<file path="config.mk">
export PLATFORM = asap7
export DESIGN_NAME = fp_mul_lane_sched
export DESIGN_NICKNAME = d
export VERILOG_FILES = /design/src/rtl/fp_mul_lane_sched.sv
export SDC_FILE = /design/constraint.sdc
export NUM_CORES = 2
export LEC_CHECK = 0
export CAP_MARGIN = 20
export CORE_MARGIN = 0.75
export CORE_UTILIZATION = 60
export CORNER = TC
export DETAILED_ROUTE_END_ITERATION = 8
export DONT_BUFFER_PORTS = 1
export PLACE_DENSITY = 0.81
export SLEW_MARGIN = 20
export SYNTH_ARGS = -nofsm -noshare
export SYNTH_HDL_FRONTEND = slang
export SYNTH_SLANG_ARGS = --single-unit
</file>
<file path="constraint.sdc">
# times in ps, capacitances in fF
create_clock -name clk -period 1130 [get_ports clk]
set_clock_uncertainty 20 [all_clocks]
set_input_delay 56.5 -clock clk [delete_from_list [all_inputs] [get_ports clk]]
set_output_delay 56.5 -clock clk [all_outputs]
set_load 2 [all_outputs]
</file>
<file path="src/rtl/fp_mul_lane_sched.sv">
// Lane-packing scheduler: gathers same-format mantissa multiply requests into one
// SIMD pass of a shared fp_mul_8_16_32 and returns the packed result with per-lane tags.

`ifndef CONFIG_WIDTH
`define CONFIG_WIDTH     3
`define CONFIG_FP32      3'd0
`define CONFIG_FP16      3'd1
`define CONFIG_TF32      3'd2
`define CONFIG_BF16      3'd3
`define CONFIG_FP8_E4M3  3'd4
`define CONFIG_FP8_E5M2  3'd5
`endif

// SIMD mantissa multiplier: 1x24, 2x12 or 4x6 lanes, truncated and normalised per lane.
module fp_mul_8_16_32 #(
    parameter int unsigned WIDTH = 24
) (
    input  logic [WIDTH-1:0]         IN1,
    input  logic [WIDTH-1:0]         IN2,
    input  logic [`CONFIG_WIDTH-1:0] CONFIG,
    output logic [WIDTH-1:0]         OUT,
    output logic [3:0]               OUT_NormBits
);
    localparam int unsigned W2 = WIDTH / 2;
    localparam int unsigned W4 = WIDTH / 4;

    logic [2*WIDTH-1:0] p1;
    logic [WIDTH-1:0]   p2 [2];
    logic [W2-1:0]      p4 [4];

    always_comb begin
        OUT          = '0;
        OUT_NormBits = '0;
        p1 = {{WIDTH{1'b0}}, IN1} * {{WIDTH{1'b0}}, IN2};
        for (int i = 0; i < 2; i++) begin
            p2[i] = {{W2{1'b0}}, IN1[i*W2 +: W2]} * {{W2{1'b0}}, IN2[i*W2 +: W2]};
        end
        for (int i = 0; i < 4; i++) begin
            p4[i] = {{W4{1'b0}}, IN1[i*W4 +: W4]} * {{W4{1'b0}}, IN2[i*W4 +: W4]};
        end
        case (CONFIG)
            `CONFIG_FP16, `CONFIG_TF32: begin
                for (int i = 0; i < 2; i++) begin
                    OUT_NormBits[i]  = p2[i][WIDTH-1];
                    OUT[i*W2 +: W2]  = p2[i][WIDTH-1] ? p2[i][WIDTH-1 -: W2]
                                                      : p2[i][WIDTH-2 -: W2];
                end
            end
            `CONFIG_FP8_E4M3, `CONFIG_FP8_E5M2: begin
                for (int i = 0; i < 4; i++) begin
                    OUT_NormBits[i]  = p4[i][W2-1];
                    OUT[i*W4 +: W4]  = p4[i][W2-1] ? p4[i][W2-1 -: W4] : p4[i][W2-2 -: W4];
                end
            end
            default: begin
                OUT_NormBits[0] = p1[2*WIDTH-1];
                OUT = p1[2*WIDTH-1] ? p1[2*WIDTH-1 -: WIDTH] : p1[2*WIDTH-2 -: WIDTH];
            end
        endcase
    end
endmodule

module fp_mul_lane_sched #(
    parameter int unsigned TAG_W   = 4,
    parameter int unsigned TIMEOUT = 8
) (
    input  logic                     clk,
    input  logic                     rst_n,
    input  logic                     req_valid,
    output logic                     req_ready,
    input  logic [`CONFIG_WIDTH-1:0] req_cfg,
    input  logic [23:0]              req_a,
    input  logic [23:0]              req_b,
    input  logic [TAG_W-1:0]         req_tag,
    input  logic                     flush,
    output logic                     rsp_valid,
    input  logic                     rsp_ready,
    output logic [`CONFIG_WIDTH-1:0] rsp_cfg,
    output logic [23:0]              rsp_data,
    output logic [3:0]               rsp_norm,
    output logic [3:0]               rsp_mask,
    output logic [4*TAG_W-1:0]       rsp_tags
);
    localparam logic [1:0] StIdle  = 2'd0;
    localparam logic [1:0] StFill  = 2'd1;
    localparam logic [1:0] StIssue = 2'd2;
    localparam logic [1:0] StResp  = 2'd3;

    function automatic logic [2:0] lanes_of(input logic [`CONFIG_WIDTH-1:0] cfg);
        case (cfg)
            `CONFIG_FP16, `CONFIG_TF32:          return 3'd2;
            `CONFIG_FP8_E4M3, `CONFIG_FP8_E5M2:  return 3'd4;
            default:                             return 3'd1;
        endcase
    endfunction

    function automatic logic [23:0] place(input logic [23:0] v, input logic [2:0] lanes,
                                          input logic [1:0] idx);
        logic [23:0] r;
        r = '0;
        case (lanes)
            3'd2:    r[idx[0]*12 +: 12] = v[11:0];
            3'd4:    r[idx*6 +: 6]      = v[5:0];
            default: r = v;
        endcase
        return r;
    endfunction

    logic [1:0]               state_q, state_d;
    logic [`CONFIG_WIDTH-1:0] cfg_q, cfg_d;
    logic [2:0]               cnt_q, cnt_d;
    logic [7:0]               idle_q, idle_d;
    logic [23:0]              pack_a_q, pack_a_d, pack_b_q, pack_b_d;
    logic [4*TAG_W-1:0]       tags_q, tags_d;
    logic [3:0]               mask_q, mask_d;
    logic                     ready_en_q;
    logic [`CONFIG_WIDTH-1:0] rsp_cfg_d;
    logic [23:0]              rsp_data_d, mul_out;
    logic [3:0]               rsp_norm_d, rsp_mask_d, mul_norm;
    logic [4*TAG_W-1:0]       rsp_tags_d;
    logic [2:0]               fill_lanes;
    logic                     cfg_match;

    fp_mul_8_16_32 #(
        .WIDTH (24)
    ) u_mul (
        .IN1          (pack_a_q),
        .IN2          (pack_b_q),
        .CONFIG       (cfg_q),
        .OUT          (mul_out),
        .OUT_NormBits (mul_norm)
    );

    assign fill_lanes = lanes_of(cfg_q);
    assign cfg_match  = (req_cfg == cfg_q);
    assign rsp_valid  = (state_q == StResp);

    always_comb begin
        state_d    = state_q;
        cfg_d      = cfg_q;
        cnt_d      = cnt_q;
        idle_d     = idle_q;
        pack_a_d   = pack_a_q;
        pack_b_d   = pack_b_q;
        tags_d     = tags_q;
        mask_d     = mask_q;
        rsp_cfg_d  = rsp_cfg;
        rsp_data_d = rsp_data;
        rsp_norm_d = rsp_norm;
        rsp_mask_d = rsp_mask;
        rsp_tags_d = rsp_tags;
        req_ready  = 1'b0;
        case (state_q)
            StIdle: begin
                req_ready = ready_en_q;
                if (req_valid && ready_en_q) begin
                    cfg_d    = req_cfg;
                    cnt_d    = 3'd1;
                    idle_d   = '0;
                    pack_a_d = place(req_a, lanes_of(req_cfg), 2'd0);
                    pack_b_d = place(req_b, lanes_of(req_cfg), 2'd0);
                    tags_d   = '0;
                    tags_d[TAG_W-1:0] = req_tag;
                    mask_d   = 4'b0001;
                    state_d  = (lanes_of(req_cfg) == 3'd1) ? StIssue : StFill;
                end
            end
            StFill: begin
                // A mismatched format is stalled here and picked up again from IDLE.
                req_ready = !req_valid || cfg_match;
                if (req_valid && cfg_match) begin
                    pack_a_d = pack_a_q | place(req_a, fill_lanes, cnt_q[1:0]);
                    pack_b_d = pack_b_q | place(req_b, fill_lanes, cnt_q[1:0]);
                    tags_d[cnt_q[1:0]*TAG_W +: TAG_W] = req_tag;
                    mask_d[cnt_q[1:0]] = 1'b1;
                    cnt_d  = cnt_q + 3'd1;
                    idle_d = '0;
                    if (cnt_d == fill_lanes || flush) state_d = StIssue;
                end else begin
                    idle_d = idle_q + 8'd1;
                    if (req_valid || flush || idle_q == 8'(TIMEOUT)) state_d = StIssue;
                end
            end
            StIssue: begin
                rsp_cfg_d  = cfg_q;
                rsp_data_d = mul_out;
                rsp_norm_d = mul_norm;
                rsp_mask_d = mask_q;
                rsp_tags_d = tags_q;
                state_d    = StResp;
            end
            StResp: begin
                if (rsp_ready) begin
                    state_d  = StIdle;
                    cfg_d    = '0;
                    cnt_d    = '0;
                    idle_d   = '0;
                    pack_a_d = '0;
                    pack_b_d = '0;
                    tags_d   = '0;
                    mask_d   = '0;
                end
            end
            default: state_d = StIdle;
        endcase
    end

    always_ff @(posedge clk or negedge rst_n) begin
        if (!rst_n) begin
            state_q    <= StIdle;
            cfg_q      <= '0;
            cnt_q      <= '0;
            idle_q     <= '0;
            pack_a_q   <= '0;
            pack_b_q   <= '0;
            tags_q     <= '0;
            mask_q     <= '0;
            ready_en_q <= 1'b0;
            rsp_cfg    <= '0;
            rsp_data   <= '0;
            rsp_norm   <= '0;
            rsp_mask   <= '0;
            rsp_tags   <= '0;
        end else begin
            state_q    <= state_d;
            cfg_q      <= cfg_d;
            cnt_q      <= cnt_d;
            idle_q     <= idle_d;
            pack_a_q   <= pack_a_d;
            pack_b_q   <= pack_b_d;
            tags_q     <= tags_d;
            mask_q     <= mask_d;
            ready_en_q <= 1'b1;
            rsp_cfg    <= rsp_cfg_d;
            rsp_data   <= rsp_data_d;
            rsp_norm   <= rsp_norm_d;
            rsp_mask   <= rsp_mask_d;
            rsp_tags   <= rsp_tags_d;
        end
    end
endmodule
</file>
After elaboration in Yosys (flattened, before gate mapping)
Cells that the tools add are included.
{"block": "totals", "register_bits": 136, "input_bits": 60, "word_cells": 150}
{"block": "classes", "shift": 8, "muxes": 61, "bitwise": 7, "mul": 9, "n_addsub": 5, "n_eq_ne": 24, "magnitude_cmp": 2, "reduce_logical": 20}
{"operator": "24-bit 2-to-1 mux", "n": 10}
{"operator": "24-bit case mux with 2 select lines", "n": 3}
{"operator": "24-bit case mux with 3 select lines", "n": 2}
{"operator": "24-bit bitwise AND", "n": 4}
{"operator": "5-bit negator with 34-bit output", "n": 2}
{"operator": "12-bit by 34-bit variable part select with 24-bit output", "n": 2}
{"operator": "6-bit by 34-bit variable part select with 24-bit output", "n": 2}
{"operator": "12-bit by 12-bit multiplier with 24-bit output", "n": 2}
{"operator": "24-bit by 24-bit multiplier with 48-bit output", "n": 1}
{"operator": "6-bit by 6-bit multiplier with 12-bit output", "n": 4}
{"operator": "12-bit 2-to-1 mux", "n": 4}
{"operator": "16-bit 2-to-1 mux", "n": 3}
{"operator": "24-bit bitwise OR", "n": 2}
{"operator": "16-bit case mux with 3 select lines", "n": 1}
{"operator": "6-bit 2-to-1 mux", "n": 6}
{"operator": "4-bit negator with 34-bit output", "n": 1}
{"operator": "12-bit by 34-bit variable shift with 24-bit output (first input constant)", "n": 1}
{"operator": "4-bit by 34-bit variable shift with 16-bit output (first input constant)", "n": 1}
{"operator": "6-bit by 34-bit variable shift with 24-bit output (first input constant)", "n": 1}
{"operator": "4-bit by 34-bit variable part select with 16-bit output", "n": 1}
{"operator": "8-bit 2-to-1 mux", "n": 3}
{"operator": "8-bit case mux with 3 select lines", "n": 1}
{"operator": "3-bit equality test (second input constant)", "n": 6}
{"operator": "3-bit 2-to-1 mux", "n": 6}
{"operator": "other kinds (35)", "n": 67}

Depth between registers and ports, before layout
{"block": "logic_depth", "depth_word": 10, "ltp_mapped": 33, "mapped_depth_nobuf": 31}

Cells and area by module
Synthesis repeated with hierarchy kept, for this count alone.
{"block": "unflattened", "cells_unflattened": 4185, "hier_area_um2": 473.573}
{"mod": "fp_mul_8_16_32", "instances": 1, "area_each_um2": 378.366, "cells_per_inst": 3540}
{"mod": "fp_mul_lane_sched", "instances": 1, "area_each_um2": 95.207, "cells_per_inst": 645}

Worst setup path after synthesis
No wires, ideal clock.
{"block": "synth_path", "path_type": "reg-to-reg", "from": "register pack_b_q[15]", "to": "register rsp_data[20]", "t_required_ps": 1101.5, "path_stages_with_launch": 32, "synth_period_minus_slack_ps": 1164.8, "arrival_time_ps": 1136.3, "path_buffers": 2, "slack_ps": -34.8, "cell_sequence": "DFFASRHQNx1 -> BUFx2 -> BUFx2 -> OR2x2 -> FAx1 -> FAx1 -> XNOR2x2 -> FAx1 -> INVx1 -> FAx1 -> OR2x2 -> AO222x2 -> AO32x1 -> AO22x1 -> MAJx2 -> FAx1 -> INVx1 -> FAx1 -> INVx1 -> MAJx2 -> MAJx2 -> MAJx2 -> MAJx2 -> OA21x2 -> OA21x2 -> OAI22x1 -> XNOR2x2 -> AND2x2 -> AO21x1 -> AND2x2 -> OR4x1 -> OA22x2"}
{"block": "synth_between", "elab_chain_cells": 3, "word_cells_on_any_way": 5, "cone_classes": "mul (2); mux (3)"}
{"element": "start: declaration", "line_no": "113", "rtl": "logic [23:0] pack_a_q, pack_a_d, pack_b_q, pack_b_d;"}
{"element": "start signal: assignment", "line_no": "230", "rtl": "pack_b_q <= pack_b_d;"}
{"element": "24-bit by 24-bit multiplier with 48-bit output / 12-bit by 12-bit multiplier with 24-bit output (equally long branches)", "line_no": "34, 36"}
{"element": "24-bit 2-to-1 mux / 12-bit 2-to-1 mux (equally long branches)", "line_no": "57, 45"}
{"element": "24-bit case mux with 2 select lines (*)", "line_no": "41", "rtl": "case (CONFIG)"}
{"element": "end signal: assignment", "line_no": "235", "rtl": "rsp_data <= rsp_data_d;"}
{"element": "end: declaration", "line_no": "79", "rtl": "output logic [23:0] rsp_data,"}
Every way passes the cells marked *; elsewhere a longest branch is shown, timed or not.
A chain may end at the register's enable or synchronous reset.

Final worst setup path
{"block": "layout_path", "from": "register pack_b_q[17]", "to": "register rsp_data[20]"}
The elaborated chain is that of the path after synthesis.

==> reports/results.ini <==
[run_status]
status=completed

[floorplan]
io_pins=113
die_h_um=29.6
core_um2=781
rows=103
die_w_um=29.6
die_area_um2=878
start_util_pct=60.8

[worst_setup_path]
critPathTopFamily=adder cells
cp.required_ps=1180
cp-end-kind=flip-flop
arrival_ps=1158
slowest_stage=FAx1
critPathMaxFanout=28
r2r_start=pack_b_q[17]$_DFFE_PN0P_
max_stage_delay_ps=66
cp_num_buf_inv=5
start_kind=flip-flop
setup.worst_path.start=pack_b_q[17]$_DFFE_PN0P_
crit_type=flip-flop to flip-flop

[synthesis]
ys_top_cells_by_count=INVx1, FAx1, NOR2x1, XNOR2x2, BUFx2
synth_area_per_cell_um2=0.113
synth_flop_cell=DFFASRHQNx1
ys_ff_latch=136
synth_most_common_cell=INVx1
synth_cells=4188
synth-warning-count=1
synth_top_area_share_pct=22.8
synth-seq-area-share_pct=10.9
synthTopCellsByArea=FAx1, DFFASRHQNx1, NOR2x1
async_flop_share_pct=100
synth_cell_types=44
synth_top_area_cell=FAx1
synth.cell_area_um2=475

[global_route]
gr-max-usage-layer=M2
grt_pass1_wl_mm=17.5
grt_use_m2_pct=36.4
grt_pass1_vias=33100
grt_max_degree=76
m3_usage_pct=31.9
grt.total_usage_pct=15.8
grt_util_m4_pct=7.03
gr-total-overflow=0

[detailed_routing]
antenna_left=0
firstDrtPassIters=5
drc=0
vias_per_cell=7.61
post_drt_wl_per_cell_um=2.39
vias=35700
drtIter0Drc=1086
wirelength_mm=11.2

[run]
maxCapViolCount=0

[placed_design]
io_buffers=0
hpwl_mm=9.25
place.gp.congestion=0.629

[hold_path]
min-delay-path-class=primary input to flip-flop
worstHoldStart=req_b[10]

[cts]
htree_levels=4
clk_pin_slew_ps=15
tritoncts=done
numCtsBuffers=17
clk_latency_ps=90
clockBufferDepth=2
clkSinkCount=136
cts-root-buf=BUFx8

[final_layout]
fillers=3744
drive_gt1_share_pct=33.2
final_util_pct=65.0
syn2layout_area_growth_pct=6.92
nets=5019
diodes=0

[timing]
finalCritPeriodShare_pct=98.1
fmax_mhz=902
timing.final.hold_violations=0
final-setup-viol-count=0
period_needed_ps=1108
finalMaxSlewViolations=0
max_slew_margin_pct=28.4
rsz0062_at_grt=true
tightest_slew_ps=229

==> cells by family (layout without fill, tap and decap cells) <==
family                     after synthesis  after routing  synth area share (%)
DFF                                    136            136                  10.9
buffers and inverters                 1216           1334                  12.7
other                                    1            137               0.00921
adders and majority gates              661            661                  26.4
xor gates and xnor gates               398            398                  13.4
and+or+nand+nor                       1184           1184                  22.2
AOI/OAI and AO/OA                      592            592                  14.4
==> what timing repair did <==
| action | 4_1_cts | 5_1_grt |
|---|---|---|
| setup buffers | 17 | 47 |
| hold buffers | 134 | 0 |
| setup endpoints to repair | 12 | 24 |
| hold endpoints to repair | 208 | 0 |
| pin swaps | 7 | 25 |
==> metal layers <==
layer	wire [µm]	share of wire, %	up-vias
M4	2350	21	200
M3	5490	49	3536
M7	0	0	-
M5	199	1.8	4
M2	3190	28	19900
M6	1	0.0089	0
M1	-	-	12100
==> worst min-delay path, stage by stage <==
cell     delay (ps)
BUFx2            16
AO222x2          26
AO32x1           25
==> sequential cells by signal, summed over array words and instances, names as in the netlist <==
name        flops
pack_a_q       24
pack_b_q       24
rsp_data       24
rsp_tags       16
tags_q         16
idle_q          8
mask_q          4
rsp_mask        4
rsp_norm        4
cfg_q           3
cnt_q           3
rsp_cfg         3
state_q         2
ready_en_q      1
==> metrics by stage <==
step / instances / setup WS, ps / cell area (µm²) / hold slack [ps] / setup TNS [ps]
6_report: 4700 / 21.9 / 508 / 2.76 / 0
5_1_grt: 4700 / -8.91 / 508 / 3.12 / -12.0
4_1_cts: 4653 / -0.558 / 503 / 0.334 / -0.558
3_5_place_dp: 4470 / -6.25 / 483 / 17.6 / -6.25
3_3_place_gp: 4470 / 2.72 / 483 / 17.6 / 0
2_1_floorplan: 4324 / 0.908 / 481 / 15.3 / 0
==> cells in the final DEF, fill, tap and decap left out, types with 3 or more instances in the layout <==
cell,n
BUFx6f,22
XNOR2x2,263
OA22x2,27
MAJx2,131
FAx1,530
OA31x2,9
AOI22x1,4
AOI211x1,6
AO221x1,43
AO22x1,26
AO222x2,14
XOR2x2,134
OAI21x1,26
OA211x2,86
CKINVDCx8,4
INVx8,3
BUFx8,3
INVx1,984
BUFx3,156
OA21x2,131
AND4x1,15
NOR2x1,525
AO32x1,46
TIEHIx1,137
AND5x1,6
BUFx16f,16
OR4x1,29
OAI22x1,5
AND2x2,110
OR3x1,97
BUFx2,132
OR5x1,12
OR2x2,212
NOR3x1,3
AOI21x1,29
NAND2x1,106
AO21x1,133
AND3x1,65
DFFASRHQNx1,136
==> area by class of cell <==
type / count / area, µm² / share of cell area [%]
tie cells: 137 / 5.99 / 1.18
well taps: 258 / 7.52 / 1.48
inverters: 985 / 43.1 / 8.49
repair buffers: 317 / 27.6 / 5.43
flip-flops and latches: 136 / 51.6 / 10.2
clock inverters: 15 / 3.69 / 0.727
clock buffers: 17 / 5.31 / 1.05
multi-input cells: 2835 / 363 / 71.5
==> path summary, 6_finish.rpt <==
path / depth (start not counted) / slack, ps / endpoint
worst max-delay path: 32 / 22 / rsp_data[20]$_DFFE_PN0P_
worst min-delay path: 3 / 3 / pack_b_q[22]$_DFFE_PN0P_
worst max register to register: 32 / 22 / rsp_data[20]$_DFFE_PN0P_
worst min register to register: 1 / 40 / mask_q[1]$_DFFE_PN0P_
max in group asynchronous: 5 / 979 / idle_q[4]$_DFFE_PN0P_
min in group asynchronous: 4 / 9 / idle_q[5]$_DFFE_PN0P_
Power is not shown: default switching activity piles up to over one toggle a cycle in this logic, so the estimate is an artifact.
